$ cat src/rtl/pixel_reader_packed_if.sv
// Pixel reader bus: FIFO block/word handshake on one side, ready/strobe pixel port on the other.
interface pixel_reader_packed_if #(
  parameter int DATA_WIDTH    = 32,
  parameter int SIZE_WIDTH    = 24,
  parameter int CHANNEL_WIDTH = 8
);
  logic                     i_mode;
  logic                     i_swap;
  logic                     i_read_rdy;
  logic                     o_read_act;
  logic [SIZE_WIDTH-1:0]    i_read_size;
  logic [DATA_WIDTH-1:0]    i_read_data;
  logic                     o_read_stb;
  logic [CHANNEL_WIDTH-1:0] o_red;
  logic [CHANNEL_WIDTH-1:0] o_green;
  logic [CHANNEL_WIDTH-1:0] o_blue;
  logic                     o_last;
  logic                     o_pixel_rdy;
  logic                     i_pixel_stb;
  logic                     o_busy;

  modport slave (
    input  i_mode, i_swap, i_read_rdy, i_read_size, i_read_data, i_pixel_stb,
    output o_read_act, o_read_stb, o_red, o_green, o_blue, o_last, o_pixel_rdy, o_busy
  );

  modport master (
    output i_mode, i_swap, i_read_rdy, i_read_size, i_read_data, i_pixel_stb,
    input  o_read_act, o_read_stb, o_red, o_green, o_blue, o_last, o_pixel_rdy, o_busy
  );
endinterface

$ cat src/rtl/pixel_reader_packed.sv
// Claims FIFO blocks, unpacks each word into one RGB888 or two RGB565 pixels,
// and streams them as CHANNEL_WIDTH-bit channels with an end-of-block flag.
module pixel_reader_packed #(
  parameter int DATA_WIDTH    = 32,
  parameter int SIZE_WIDTH    = 24,
  parameter int CHANNEL_WIDTH = 8
) (
  input  logic                 clk,
  input  logic                 rst,
  pixel_reader_packed_if.slave bus
);
  typedef enum logic {S_IDLE, S_ACT} state_t;
  typedef struct packed {
    logic [CHANNEL_WIDTH-1:0] r;
    logic [CHANNEL_WIDTH-1:0] g;
    logic [CHANNEL_WIDTH-1:0] b;
  } pix_t;

  state_t                state_q, state_d;
  logic [DATA_WIDTH-1:0] data_in;
  logic [31:0]           word_q;
  logic [SIZE_WIDTH-1:0] count_q;
  logic                  buf_vld, sub_q, mode_q, swap_q, word_last_q;
  pix_t                  pix_q, pix_nxt;
  logic                  last_q, rdy_q;
  logic                  more, final_sub, emit, buf_free, claim, load;
  logic [15:0]           half;
  logic [7:0]            r8, g8, b8;
  logic                  unused_hi;

  assign data_in   = bus.i_read_data;
  assign unused_hi = ^data_in;

  assign more      = count_q < bus.i_read_size;
  assign final_sub = ~mode_q | sub_q;
  assign emit      = buf_vld & (~rdy_q | bus.i_pixel_stb);
  // A word may be refilled in the same cycle its last sub-pixel leaves.
  assign buf_free  = ~buf_vld | (emit & final_sub);

  always_ff @(posedge clk or posedge rst)
    if (rst) state_q <= S_IDLE;
    else     state_q <= state_d;

  always_comb begin
    state_d = state_q;
    case (state_q)
      S_IDLE: if (bus.i_read_rdy)     state_d = S_ACT;
      S_ACT:  if (!more && !buf_vld)  state_d = S_IDLE;
      default: state_d = S_IDLE;
    endcase
  end

  always_comb begin
    claim          = 1'b0;
    load           = 1'b0;
    bus.o_read_act = 1'b0;
    case (state_q)
      S_IDLE: claim = bus.i_read_rdy;
      S_ACT: begin
        bus.o_read_act = 1'b1;
        load           = more & buf_free;
      end
      default: ;
    endcase
    bus.o_read_stb = load;
  end

  // Unpack the current sub-pixel; RGB565 widens by MSB replication, then the
  // top CHANNEL_WIDTH bits of the 8-bit value are kept.
  always_comb begin
    half = (swap_q ^ sub_q) ? word_q[31:16] : word_q[15:0];
    if (mode_q) begin
      r8 = {half[15:11], half[15:13]};
      g8 = {half[10:5],  half[10:9]};
      b8 = {half[4:0],   half[4:2]};
    end else begin
      r8 = word_q[23:16];
      g8 = word_q[15:8];
      b8 = word_q[7:0];
    end
    pix_nxt.r = r8[7 -: CHANNEL_WIDTH];
    pix_nxt.g = g8[7 -: CHANNEL_WIDTH];
    pix_nxt.b = b8[7 -: CHANNEL_WIDTH];
  end

  always_ff @(posedge clk or posedge rst)
    if (rst) begin
      word_q      <= '0;
      count_q     <= '0;
      buf_vld     <= 1'b0;
      sub_q       <= 1'b0;
      mode_q      <= 1'b0;
      swap_q      <= 1'b0;
      word_last_q <= 1'b0;
      pix_q       <= '0;
      last_q      <= 1'b0;
      rdy_q       <= 1'b0;
    end else begin
      if (claim) begin
        count_q <= '0;
        mode_q  <= bus.i_mode;
        swap_q  <= bus.i_swap;
      end
      if (load) begin
        word_q      <= data_in[31:0];
        count_q     <= count_q + SIZE_WIDTH'(1);
        word_last_q <= (count_q + SIZE_WIDTH'(1)) == bus.i_read_size;
        sub_q       <= 1'b0;
        buf_vld     <= 1'b1;
      end else if (emit) begin
        sub_q <= 1'b1;
        if (final_sub) buf_vld <= 1'b0;
      end
      if (emit) begin
        pix_q  <= pix_nxt;
        last_q <= word_last_q & final_sub;
        rdy_q  <= 1'b1;
      end else if (rdy_q && bus.i_pixel_stb) begin
        last_q <= 1'b0;
        rdy_q  <= 1'b0;
      end
    end

  assign bus.o_red       = pix_q.r;
  assign bus.o_green     = pix_q.g;
  assign bus.o_blue      = pix_q.b;
  assign bus.o_last      = last_q;
  assign bus.o_pixel_rdy = rdy_q;
  assign bus.o_busy      = bus.o_read_act | buf_vld;
endmodule

$ cat src/flat_wrapper.sv
// flat-port wrapper written by rule: the top's interface ports become plain ports
module pixel_reader_packed_flat 
#(
  parameter int DATA_WIDTH    = 32,
  parameter int SIZE_WIDTH    = 24,
  parameter int CHANNEL_WIDTH = 8
)
  (clk, rst, bus_i_mode, bus_i_swap, bus_i_read_rdy, bus_i_read_size, bus_i_read_data, bus_i_pixel_stb, bus_o_read_act, bus_o_read_stb, bus_o_red, bus_o_green, bus_o_blue, bus_o_last, bus_o_pixel_rdy, bus_o_busy);
  pixel_reader_packed_if #(.DATA_WIDTH(DATA_WIDTH), .SIZE_WIDTH(SIZE_WIDTH), .CHANNEL_WIDTH(CHANNEL_WIDTH)) bus_i ();
  input  logic clk;
  input  logic rst;
  input wire logic [$bits(bus_i.i_mode)-1:0] bus_i_mode;
  input wire logic [$bits(bus_i.i_swap)-1:0] bus_i_swap;
  input wire logic [$bits(bus_i.i_read_rdy)-1:0] bus_i_read_rdy;
  input wire logic [$bits(bus_i.i_read_size)-1:0] bus_i_read_size;
  input wire logic [$bits(bus_i.i_read_data)-1:0] bus_i_read_data;
  input wire logic [$bits(bus_i.i_pixel_stb)-1:0] bus_i_pixel_stb;
  output wire logic [$bits(bus_i.o_read_act)-1:0] bus_o_read_act;
  output wire logic [$bits(bus_i.o_read_stb)-1:0] bus_o_read_stb;
  output wire logic [$bits(bus_i.o_red)-1:0] bus_o_red;
  output wire logic [$bits(bus_i.o_green)-1:0] bus_o_green;
  output wire logic [$bits(bus_i.o_blue)-1:0] bus_o_blue;
  output wire logic [$bits(bus_i.o_last)-1:0] bus_o_last;
  output wire logic [$bits(bus_i.o_pixel_rdy)-1:0] bus_o_pixel_rdy;
  output wire logic [$bits(bus_i.o_busy)-1:0] bus_o_busy;
  assign bus_i.i_mode = bus_i_mode;
  assign bus_i.i_swap = bus_i_swap;
  assign bus_i.i_read_rdy = bus_i_read_rdy;
  assign bus_i.i_read_size = bus_i_read_size;
  assign bus_i.i_read_data = bus_i_read_data;
  assign bus_i.i_pixel_stb = bus_i_pixel_stb;
  assign bus_o_read_act = bus_i.o_read_act;
  assign bus_o_read_stb = bus_i.o_read_stb;
  assign bus_o_red = bus_i.o_red;
  assign bus_o_green = bus_i.o_green;
  assign bus_o_blue = bus_i.o_blue;
  assign bus_o_last = bus_i.o_last;
  assign bus_o_pixel_rdy = bus_i.o_pixel_rdy;
  assign bus_o_busy = bus_i.o_busy;
  pixel_reader_packed #(.DATA_WIDTH(DATA_WIDTH), .SIZE_WIDTH(SIZE_WIDTH), .CHANNEL_WIDTH(CHANNEL_WIDTH)) u_core (.clk(clk), .rst(rst), .bus(bus_i));
endmodule
$ cat config.mk
export PLATFORM = ihp-sg13g2
export DESIGN_NAME = pixel_reader_packed_flat
export DESIGN_NICKNAME = d
export VERILOG_FILES = /design/src/rtl/pixel_reader_packed_if.sv /design/src/rtl/pixel_reader_packed.sv /design/src/flat_wrapper.sv
export SDC_FILE = /design/constraint.sdc
export NUM_CORES = 1
export LEC_CHECK = 0
export BUFFER_PORTS_ARGS = -buffer_cell sg13g2_buf_1
export CAP_MARGIN = 20
export CORE_MARGIN = 22
export CORE_UTILIZATION = 62
export CTS_CLUSTER_DIAMETER = 40
export DETAILED_ROUTE_END_ITERATION = 10
export PLACE_DENSITY = 0.94
export RECOVER_POWER = 50
export REMOVE_ABC_BUFFERS = 1
export SYNTH_ARGS = -nofsm -noshare
export SYNTH_HDL_FRONTEND = slang
export SYNTH_SLANG_ARGS = --single-unit
$ cat constraint.sdc
create_clock -name clk -period 3.1 [get_ports clk]
set_input_delay 0.155 -clock clk [delete_from_list [all_inputs] [get_ports clk]]
set_output_delay 0.155 -clock clk [all_outputs]
set_load 0.1 [all_outputs]
* Word-level counts from Yosys, hierarchy flattened
Cells that the tools add are included. Widths: inputs -> output; s select.
Word-level totals: bits in registers 88, latch bits 0, memory bits (writable) 0, bits in read-only memories 0, input port bits 62, output and inout port bits 29, logic and storage cells 58, memories kept 0
Operators by class: add/subtract/negate cells 1, $mul 0, div/mod/pow operators 0, magnitude comparators 1, equality and inequality tests 1, shifts and indexed selects 0, muxes and demuxes 20, bitwise operators 13, reductions and logical operators 9
Operator list (number):
- $mux 24 | 2
- $add 24x1->24 const B | 1
- $eq 24x24->1 | 1
- $lt 24x24->1 | 1
- $mux 8 | 3
- $mux 16 | 1
- $mux 1 | 13
- $reduce_bool 2->1 | 4
- $and 1x1->1 | 4
- $not 1->1 | 4
- $or 1x1->1 | 4
- $logic_and 1x1->1 | 2
- $logic_not 1->1 | 2
- $pmux 1 s2 | 1
- $reduce_and 2->1 | 1
- $xor 1x1->1 | 1

* Longest topological paths before layout
Gate-level depths: netlist of the first run.
depth in word-level cells 9, mapped depth 12

* Worst setup path before layout of the first run
Ideal clock, no wire load.
kind register to register, start point register u_core.count_q[10], end point register u_core.count_q[0], data arrival time 1.650 ns, data required time 2.974 ns, setup slack 1.324 ns, stages on the path, launching flop included 12, buffers on the path 3, clock period less this slack 1.776 ns, cell sequence dfrbpq_1 -> buf_8 -> xor2_1 -> or4_1 -> nor4_1 -> nor2b_1 -> a221oi_1 -> o21ai_1 -> buf_4 -> buf_4 -> inv_1 -> mux2_1
Between the ends: word-level cells in the longest chain between the ends 4
Ends and longest elaborated chain:
- start: declaration | RTL line pixel_reader_packed.sv:22 | logic [SIZE_WIDTH-1:0] count_q;
- start signal: assignment | RTL line pixel_reader_packed.sv:106 | count_q <= count_q + SIZE_WIDTH'(1);
- $lt 24x24->1 * | RTL line pixel_reader_packed.sv:34 | assign more = count_q < bus.i_read_size;
- $and 1x1->1 * | RTL line pixel_reader_packed.sv:61 | load = more & buf_free;
- $mux 1 * | RTL line pixel_reader_packed.sv:57 | case (state_q)
- via bus_o_read_stb | RTL line flat_wrapper.sv:19 | output wire logic [$bits(bus_i.o_read_stb)-1:0] bus_o_read_stb;
- $mux 24 / $reduce_bool 2->1 (equally long branches)
Mark *: on every way through the listed nets, which the timed path passes. The rest lies on a longest branch. A chain may end at the register's enable or synchronous reset.

* Worst setup path after layout of the first run
start point register u_core.count_q[10], end point output port bus_o_read_stb
Between the ends: word-level cells in the longest chain between the ends 3
Ends and longest elaborated chain (RTL line):
- $lt 24x24->1 | pixel_reader_packed.sv:34
- $and 1x1->1 | pixel_reader_packed.sv:61
- $mux 1 | pixel_reader_packed.sv:57
- end: declaration | flat_wrapper.sv:19
No other way between the ends.

==> results of run 1 <==
==> worst max-delay path: cells and delay by family (launching register included) <==
kind | cells | cell delay, ns
xor+xnor | 1 | 0.20
flops | 1 | 0.28
compound gates | 5 | 0.92
buf+inv | 3 | 0.62
==> routing by layer <==
layer / vias to the layer above / global-route usage, % / wire length (µm)
Metal5: - / 0 / 0
Metal4: 0 / 0.174 / 1220
Metal1: 2404 / - / -
Metal2: 2286 / 26.7 / 11400
Metal3: 230 / 13.9 / 8400
==> cell usage in the layout, fill, tap and decap left out, types with 4 or more instances in the layout <==
cell type,synthesis,layout
nand3b_1,4,4
mux2_1,56,56
buf_1,21,136
o21ai_1,49,49
xnor2_1,9,9
nand2b_1,41,41
or3_1,4,4
xor2_1,11,11
nor2b_1,19,19
a21oi_1,32,32
a22oi_1,19,19
nor4_1,6,6
nand4_1,12,12
dlygate4sd3_1,0,13
dfrbpq_1,88,88
or2_1,10,10
buf_8,7,16
nand3_1,19,19
nor2_1,21,21
nand2_1,65,65
nor3_1,18,18
a21o_1,16,16
a221oi_1,6,6
inv_1,44,52
or4_1,4,4
==> power groups by stage <==
| stage | logic (W) | clock network, W | registers [W] |
|---|---|---|---|
| floorplan | 0.000439 | 0 | 0.00218 |
| global placement | 0.000848 | 0 | 0.00191 |
| detailed placement | 0.000881 | 0 | 0.00192 |
| CTS | 0.000901 | 0.000687 | 0.00191 |
| global route | 0.000974 | 0.000729 | 0.00192 |
| finish | 0.000912 | 0.000688 | 0.00191 |
==> worst min path at each step <==
| stage | from | to | slack [ns] | depth (start not counted) |
|---|---|---|---|---|
| finish | bus_i_read_data[6] | u_core.word_q[6] | 0.02 | 2 |
| global route | bus_i_read_data[4] | u_core.word_q[4] | 0.003 | 2 |
| CTS | bus_i_read_data[26] | u_core.word_q[26] | 0.0005 | 2 |
| detailed placement | u_core.bus.o_red[4] | u_core.bus.o_red[4] | 0.28 | 2 |
| global placement | u_core.bus.o_red[4] | u_core.bus.o_red[4] | 0.27 | 2 |
| floorplan | u_core.word_last_q | u_core.word_last_q | 0.26 | 2 |
==> repair_timing <==
item / CTS / global route
hold buffers: 6 / 7
hold endpoints to repair: 6 / 7
resized for setup: 0 / 0
==> flip-flops by register name, summed over array words and instances, names as in the netlist <==
name / flops
u_core.word_last_q: 1
u_core.bus.o_red: 8
u_core.bus.o_pixel_rdy: 1
u_core.word_q: 32
u_core.buf_vld: 1
u_core.bus.o_green: 8
u_core.swap_q: 1
u_core.state_q: 1
u_core.sub_q: 1
u_core.bus.o_blue: 8
u_core.count_q: 24
u_core.mode_q: 1
u_core.bus.o_last: 1
==> metrics by stage <==
step | TNS, ns | total power (W) | hold WS (ns) | util [%] | area (µm²)
global placement | 0 | 0.00275 | 0.269 | 67.4 | 10200
finish | 0 | 0.00351 | 0.0217 | 71.7 | 10800
detailed placement | 0 | 0.00280 | 0.278 | 67.4 | 10200
CTS | 0 | 0.00349 | 0.000523 | 71.0 | 10700
global route | 0 | 0.00363 | 0.00250 | 71.7 | 10800
floorplan | -25.64 | 0.00262 | 0.262 | - | 9190
==> cells by family after synthesis <==
kind of cell,share of synthesized area (%)
AOI/OAI and AO/OA,12.6
and+or+nand+nor,21.6
DFF,44.3
xor gates and xnor gates,2.98
buffers and inverters,8.03
muxes,10.4
==> cell type report <==
cell class | count | area share [%]
inverters | 44 | 2.21
clock inverters | 8 | 0.402
flip-flops and latches | 88 | 39.8
clock buffers | 17 | 3.62
repair buffers | 149 | 11.1
multi-input cells | 432 | 42.9
==> summary.txt, run 1 <==
Outcome
  – Status: complete, but fails checks
  – Failing checks: fanout limit

STA
  – Final setup violation count: 0
  – Post-route setup slack: 0.583 ns
  – Post-layout minimum cycle time: 2.52 ns
  – Pins over their fanout limit: 1
  – Clk_skew: 0.00602 ns
  – RSZ-0062 raised after global routing: no
  – Pins Over Slew Limit: 0
  – Tcrit/Tclk final: 81.2%
  – Fin. Hold Viols: 0
  – Max Clk Rate: 397 MHz
  – Worst slew margin relative to its limit: 82.0%
  – Worst slew pin tran: 0.452 ns

Routing
  – First-pass DRT Iterations: 5
  – WL/cell: 28.4 µm
  – Antenna Nets Post-Route: 0
  – Iter 0 DRT Violations: 376
  – WL final: 21.0 mm
  – Via-per-instance ratio: 6.67
  – Vias: 4920
  – # DRC: 0

Critical path
  – Reg2reg start: u_core.count_q[10]
  – CP Capture Type: primary output
  – Setup slack, reg-to-reg: 0.68 ns
  – Worst path slowest cell: buf_1
  – Worst Path Required: 2.94 ns
  – Arrival time at the worst endpoint: 2.36 ns
  – Max incr delay on CP: 0.36 ns
  – Crit path launch type: flip-flop
  – Reg2Reg Capture Point: u_core.word_q[15]
  – Critical path class: flip-flop to primary output
  – CP cell instances: xor2_1 -> a221oi_1 -> a221oi_1 -> o21ai_1 -> a221oi_1 -> o21ai_1 -> buf_1 -> inv_1 -> buf_1
  – Crit path max fanout: 8
  – Crit path from: u_core.count_q[10]
  – Worst Setup EP: bus_o_read_stb
  – Depth of the most critical reg-to-reg path: 10
  – Most frequent CP cell: a221oi_1

Clocking
  – TritonCTS clock tree: built
  – CTS buffer count: 17
  – Clock latency on the worst-skew pair: 0.34 ns
  – Root Buffer: buf_4
  – Worst-path clk slew: 0.04 ns
  – CTS H-tree depth: 4
  – Clock Sinks: 88
  – Postcts setup bufs: 0
  – CTS Buffer Depth: 2

Placed design
  – Setup WS pre-CTS: 0.758 ns
  – I/O Buffers: 90
  – Post-DP HPWL: 16.3 mm
  – # placed instances: 700
  – GPL Wtd Cong: 0.518

Floorplan
  – Die X: 169 µm
  – I/O pin cnt: 91
  – Tapcells: 0
  – Core area: 15100 µm²
  – DIE AREA: 28700 µm²
  – Die Y: 169 µm
  – Initial core utilization: 64.5%
  – Number of cell rows: 32

GRT
  – Gr usage total: 9.80%
  – Number of global-route vias before repair: 4848
  – First-pass GRT wire length: 32.6 mm
  – Initial antenna violation count: 0
  – Grt total ovfl: 0
  – Pin count of the biggest net entering global routing: 17

Final layout
  – Area grow syn2layout: 11.2%
  – # nets final: 794
  – # diodes: 0
  – Layout Cells excl Fill: 738
  – Fill count: 697
  – Share of post-route cells with drive strength above 1: 2.98%
  – Multi-input logic area: 4640 µm²
  – FF+latch area: 4310 µm²

Power
  – IR drop worst, VDD: 6920 µV
  – NetSw: 0.00101 W
  – Sequential power share: 54.4%
  – Clock power share: 19.6%
  – Cell Pwr Density: 324 nW/µm²
  – Comb pwr share: 26.0%
  – Int Pwr: 0.00249 W
  – Sw frac: 28.9%
  – Pleak: 329 nW

Logic synthesis
  – Top cells by count, synth: 88 x dfrbpq_1, 65 x nand2_1, 56 x mux2_1, 49 x o21ai_1, 44 x inv_1
  – Cell taking the most area after synthesis: dfrbpq_1
  – Synth top area share: 44.3%
  – Synth cell types: 31
  – Ys flop type: dfrbpq_1
  – Area of the mapped netlist: 9730 µm²
  – Synthesis Warnings: 1
  – Cells after Synth: 612
  – Register area share after synthesis: 44.3%
  – Count leader, synth: dfrbpq_1
  – Yosys reg bits: 88
  – Top post-synthesis cells by area: dfrbpq_1 44%, mux2_1 10%, nand2_1 4.8%
  – Mapped Avg Cell Area: 15.9 µm²

Hold path
  – Path type of the worst min-delay path: input port to flip-flop

Flow run
  – # Max-Cap Violations: 0
No activity file was read; power rests on OpenSTA's default activity.
==> inputs of run 2 (changes only) <==
--- a/config.mk
+++ b/config.mk
@@ -8,10 +8,10 @@
 export BUFFER_PORTS_ARGS = -buffer_cell sg13g2_buf_1
 export CAP_MARGIN = 20
 export CORE_MARGIN = 22
-export CORE_UTILIZATION = 62
+export CORE_UTILIZATION = 52
 export CTS_CLUSTER_DIAMETER = 40
 export DETAILED_ROUTE_END_ITERATION = 10
-export PLACE_DENSITY = 0.94
+export PLACE_DENSITY = 0.84
 export RECOVER_POWER = 50
 export REMOVE_ABC_BUFFERS = 1
 export SYNTH_ARGS = -nofsm -noshare
==> constraint.sdc (replaced) <==
create_clock -name clk -period 2.3 [get_ports clk]
set_input_delay 0.115 -clock clk [delete_from_list [all_inputs] [get_ports clk]]
set_output_delay 0.115 -clock clk [all_outputs]
set_load 0.1 [all_outputs]
==> run 2 against run 1 <==
Effect of this change:
- the flow still finishes with violations (fanout limit)
- sequential cell count did not move
- core utilization is 11 points lower
- setup slack lost 0.37 ns
- final cell count is 3.7% higher
- worst hold slack better by 0.020 ns
- die area increased by 14%
- clock skew fell by 0.0020 ns
- sequential share of layout area shrank 1.5 points
- sequential power is 35% higher
- clock power grew 35%
- cell area up 3.9%
- highest routed layer unchanged
==> summary.txt, run 2 (synthesized netlist as in run 1, its figures left out) <==
Outcome
  – Status: complete, but fails checks
  – Failing checks: fanout limit

Final layout
  – Commonest non-fill, non-tap cells in the layout: 136 x buf_1, 88 x dfrbpq_1, 65 x nand2_1
  – # nets final: 821
  – # diodes: 0
  – Max FFs per register: 32
  – Area grow syn2layout: 15.6%
  – Share of post-route cells with drive strength above 1: 3.66%
  – Util after Layout: 60.7%
  – Post-route cell area: 11300 µm²
  – Commonest non-fill, non-tap cell in the layout: buf_1
  – Largest Register: u_core.word_q
  – Largest regs: u_core.word_q x32, u_core.count_q x24

Critical path
  – Arrival time at the worst endpoint: 2.31 ns
  – Crit path launch type: flip-flop
  – Setup slack, reg-to-reg: 0.21 ns
  – Crit path max fanout: 8
  – CP Capture Type: flip-flop
  – Reg2reg start: u_core.count_q[10]
  – Reg2Reg Capture Point: u_core.count_q[21]
  – Worst Path Required: 2.52 ns
  – Critical path class: flip-flop to flip-flop
  – Depth of the most critical reg-to-reg path: 11

Placed design
  – Placement-stage cell area: 10200 µm²
  – I/O Buffers: 90
  – Post-DP HPWL: 15.4 mm
  – GPL Wtd Cong: 0.540

Routing
  – Via-per-instance ratio: 6.26
  – # DRC: 0
  – Vias: 4786
  – Iter 0 DRT Violations: 239
  – WL/cell: 26.1 µm
  – First-pass DRT Iterations: 4
  – Antenna Nets Post-Route: 0
  – WL final: 20.0 mm

GRT
  – Number of global-route vias before repair: 4679
  – Pin count of the biggest net entering global routing: 17
  – Initial antenna violation count: 0
  – Gr usage total: 8.14%
  – Grt total ovfl: 0
  – First-pass GRT wire length: 31.0 mm

STA
  – Worst slew pin tran: 0.441 ns
  – Pins Over Slew Limit: 0
  – Pins over their fanout limit: 1
  – Fin. Hold Viols: 0
  – Final setup violation count: 0
  – Worst slew margin relative to its limit: 82.4%
  – Clk_skew: 0.00398 ns
  – Post-layout minimum cycle time: 2.09 ns
  – RSZ-0062 raised after global routing: no
  – Tcrit/Tclk final: 90.8%
  – Max Clk Rate: 479 MHz

Power
  – Cell Pwr Density: 421 nW/µm²
  – IR drop worst, VDD: 5540 µV
  – Pleak: 527 nW

Floorplan
  – DIE AREA: 32700 µm²
  – Die Y: 181 µm
  – Initial core utilization: 52.5%
  – Number of cell rows: 36
  – Die X: 181 µm
  – Tapcells: 0
  – I/O pin cnt: 91
  – Core area: 18600 µm²

Hold path
  – Path type of the worst min-delay path: input port to flip-flop
  – Number of cells on the worst hold path: 3
  – Hold path endpoint: u_core.bus.o_pixel_rdy
  – Hold Crit Start: bus_i_pixel_stb

Clocking
  – Worst-path clk slew: 0.04 ns
  – TritonCTS clock tree: built
  – CTS H-tree depth: 4
  – CTS Buffer Depth: 2
  – Root Buffer: buf_4
  – CTS buffer count: 17
  – Clock Sinks: 88
  – Clock latency on the worst-skew pair: 0.34 ns

Flow run
  – # Max-Cap Violations: 0
run 2: changes by cell type in the layout (fill, tap and decap cells not counted), sizes merged:
cell and delta:
dlygate4sd3 +21, buf +6
run 2: per-layer routing:
layer | wire length, µm | vias to the layer above | share of wire (%) | track usage (%)
Metal2 | 11000 | 2201 | 55 | 21.4
Metal1 | - | 2465 | - | -
Metal3 | 8420 | 120 | 42 | 12.2
Metal4 | 519 | 0 | 2.6 | 0.0411
Metal5 | 0 | - | 0 | 0
run 2: worst max path at each step:
stage	from	endpoint	slack (ns)	cells past startpoint
floorplan	u_core.count_q[10]	u_core.count_q[0]	-2.18	8
global placement	u_core.count_q[10]	u_core.word_q[31]	0.36	10
detailed placement	u_core.count_q[10]	u_core.word_q[6]	0.24	10
CTS	u_core.count_q[10]	bus_o_read_stb	0.04	8
global route	u_core.count_q[10]	bus_o_read_stb	0.04	8
finish	u_core.count_q[10]	u_core.count_q[21]	0.21	11
run 2: layout make-up:
type                       count  area (µm²)
clock buffer                  17         392
inverter                      44         240
timing repair buffer         176        1630
fill                         940        7300
sequential                    88        4310
multi-input combinational    432        4640
clock inverter                 8        43.5
run 2: stage by stage:
step	std cells	worst slack (ns)	hold slack, ns	total power, W	setup TNS (ns)
2_1_floorplan	564	-2.18	0.244	0.00353	-72.00
3_3_place_gp	703	0.362	0.270	0.00373	0
3_5_place_dp	703	0.240	0.274	0.00377	0
4_1_cts	760	0.0419	0.00132	0.00473	0
5_1_grt	765	0.0374	0.0247	0.00492	0
6_report	765	0.212	0.0412	0.00473	0
run 2: report_power, final:
group | switching (W) | internal (W)
Combinational | 0.000795 | 0.000439
Clock | 0.000395 | 0.000535
Sequential | 0.000149 | 0.00242
Total | 0.00134 | 0.00339
run 2: timing repair:
action / in CTS / in global routing
endpoints found under the setup margin: 0 / 1
hold buffers: 32 / 2
resized for setup: 0 / 1
hold endpoints to repair: 32 / 2
setup buffers: 0 / 3
run 2: critical path, cell delays in order, from the launching register on:
cell      delay (ns)
dfrbpq_1        0.26
xor2_1          0.20
a221oi_1        0.08
a221oi_1        0.22
o21ai_1         0.11
a221oi_1        0.21
o21ai_1         0.22
buf_1           0.12
buf_1           0.15
buf_1           0.12
nor3_2          0.11
mux2_1          0.18
==> inputs of run 3 (changes only) <==
--- a/config.mk
+++ b/config.mk
@@ -5,12 +5,12 @@
 export SDC_FILE = /design/constraint.sdc
 export NUM_CORES = 1
 export LEC_CHECK = 0
-export BUFFER_PORTS_ARGS = -buffer_cell sg13g2_buf_1
 export CAP_MARGIN = 20
 export CORE_MARGIN = 22
-export CORE_UTILIZATION = 52
+export CORE_UTILIZATION = 57
 export CTS_CLUSTER_DIAMETER = 40
 export DETAILED_ROUTE_END_ITERATION = 10
+export DONT_BUFFER_PORTS = 1
 export PLACE_DENSITY = 0.84
 export RECOVER_POWER = 50
 export REMOVE_ABC_BUFFERS = 1
==> run 3 against run 2 <==
Effect of this change:
- the flow still finishes with violations (fanout limit)
- sequential power is 15% higher
- clock-buffer cell count unchanged
- setup slack improved by 0.0051 ns
- non-clock buffer count shrank 90
- critical path depth is 3 lower
- via count decreased by 2.3%
- worst hold slack worse by 0.011 ns
- register-to-register slack better by 0.06 ns
- largest cell class unchanged
==> summary.txt, run 3 (synthesized netlist as in run 1, its figures left out) <==
Outcome
  – Status: complete, but fails checks
  – Failing checks: fanout limit

STA
  – Worst slew pin tran: 0.586 ns
  – Final TNS setup: 0 ns
  – Max Clk Rate: 480 MHz
  – Pins Over Slew Limit: 0
  – Worst hold slack: 0.0298 ns
  – Post-layout minimum cycle time: 2.08 ns
  – Worst slew margin relative to its limit: 76.6%
  – RSZ-0062 raised after global routing: no
  – Pins over their fanout limit: 1
  – Fin. Hold Viols: 0
  – Final setup violation count: 0
  – Clk_skew: 0.00643 ns
  – Tcrit/Tclk final: 90.5%

Power
  – Cell Pwr Density: 444 nW/µm²
  – Pleak: 459 nW
  – IR drop worst, VDD: 7870 µV

Final layout
  – Area grow syn2layout: 8.63%
  – FF+latch area: 4310 µm²
  – Fill count: 809
  – Commonest non-fill, non-tap cells in the layout: 88 x dfrbpq_1, 65 x nand2_1, 56 x mux2_1
  – # nets final: 731
  – Largest regs: u_core.word_q x32, u_core.count_q x24
  – Largest Register: u_core.word_q
  – Share of post-route cells with drive strength above 1: 3.70%
  – Max FFs per register: 32
  – Multi-input logic area: 4640 µm²
  – # diodes: 0
  – Commonest non-fill, non-tap cell in the layout: dfrbpq_1

Clocking
  – Clock latency on the worst-skew pair: 0.34 ns
  – CTS buffer count: 17
  – TritonCTS clock tree: built
  – Worst-path clk slew: 0.04 ns
  – Postcts setup bufs: 0
  – Clock Sinks: 88
  – Root Buffer: buf_4
  – CTS H-tree depth: 4
  – CTS Buffer Depth: 2

Routing
  – Metal3 routed WL: 8.43 mm
  – First-pass DRT Iterations: 5
  – Metal2 WL: 11.0 mm
  – Vias: 4674
  – # DRC: 0
  – WL final: 20.6 mm
  – Via-per-instance ratio: 6.92
  – WL/cell: 30.5 µm
  – Wire length on Metal4: 1.14 mm
  – Antenna Nets Post-Route: 0
  – Iter 0 DRT Violations: 299

Critical path
  – Worst path slowest cell: a221oi_1
  – Crit path max fanout: 8
  – Kind of cell adding the most delay to the critical path: compound AO/OA/AOI/OAI gates
  – Worst Path Required: 2.18 ns
  – Setup slack, reg-to-reg: 0.27 ns
  – Crit path launch type: flip-flop
  – Arrival time at the worst endpoint: 1.97 ns
  – CP cell instances: inv_1 -> o21ai_1 -> a221oi_1 -> o21ai_1 -> a221oi_1 -> o21ai_1 -> inv_1 -> buf_2
  – Critical path class: flip-flop to primary output
  – Most frequent CP cell: o21ai_1
  – Max incr delay on CP: 0.26 ns
  – Critical path buffer and inverter count: 3
  – CP Capture Type: primary output

GRT
  – Number of global-route vias before repair: 4466
  – Gr usage total: 9.22%
  – First-pass GRT wire length: 31.9 mm
  – Pin count of the biggest net entering global routing: 17
  – Initial antenna violation count: 0
  – Grt total ovfl: 0

Floorplan
  – Core area: 16800 µm²
  – Number of cell rows: 34
  – Tapcells: 0
  – I/O pin cnt: 91
  – Die X: 175 µm
  – Die Y: 175 µm
  – DIE AREA: 30500 µm²
  – Initial core utilization: 58.0%

Placed design
  – Post-DP HPWL: 15.1 mm
  – I/O Buffers: 0
  – GPL Wtd Cong: 0.537

Flow run
  – # Max-Cap Violations: 0

Hold path
  – Path type of the worst min-delay path: input port to flip-flop
-- run 3: stage by stage --
stage / cell area (µm²) / std cells / worst slack (ns) / utilization [%] / total power (W)
6_report: 10600 / 675 / 0.217 / 63.0 / 0.00469
5_1_grt: 10600 / 675 / 0.0632 / 63.0 / 0.00488
4_1_cts: 10600 / 675 / 0.246 / 63.0 / 0.00468
3_5_place_dp: 9570 / 615 / 0.301 / 57.0 / 0.00369
3_3_place_gp: 9570 / 615 / 0.380 / 57.0 / 0.00365
2_1_floorplan: 9190 / 564 / -2.18 / - / 0.00353
-- run 3: report_power, final --
part           switching (W)  total [W]  internal, W
clock               0.000419   0.000955     0.000535
combinational       0.000394   0.000780     0.000386
sequential          0.000538    0.00296      0.00242
-- run 3: final cells by class --
class / instances / share of cell area (%)
Timing Repair Buffer: 86 / 8.96
Sequential cell: 88 / 40.8
Clock inverter: 8 / 0.412
Inverter: 44 / 2.26
Clock buffer: 17 / 3.71
Multi-Input combinational cell: 432 / 43.9
-- run 3: worst min-delay path, stage by stage --
cell and delay, ns:
nor2b_1 0.10, a21oi_1 0.06, nand2_1 0.05
-- run 3: repair_timing --
| action | in CTS | in global routing |
|---|---|---|
| hold buffers | 35 | 0 |
| gates resized for setup | 0 | 0 |
| endpoints found under the hold margin | 35 | 0 |
-- run 3: final timing paths --
check                              startpoint              endpoint  cells after the start
setup / recovery           u_core.count_q[11]        bus_o_read_stb                      8
hold / removal                 bus_i_read_rdy        u_core.state_q                      3
setup reg to reg           u_core.count_q[10]     u_core.word_q[10]                      9
hold reg to reg              u_core.word_q[5]  u_core.bus.o_blue[5]                      2
max in group asynchronous                 rst     u_core.word_q[28]                      4
min in group asynchronous                 rst      u_core.word_q[9]                      1
-- run 3: routing by layer --
metal / track usage [%] / vias to the layer above / part of all wire (%)
Metal1: - / 2282 / -
Metal2: 25.0 / 2175 / 54
Metal3: 13.1 / 215 / 41
Metal4: 0.267 / 2 / 5.5
Metal5: 0 / - / 0.0049
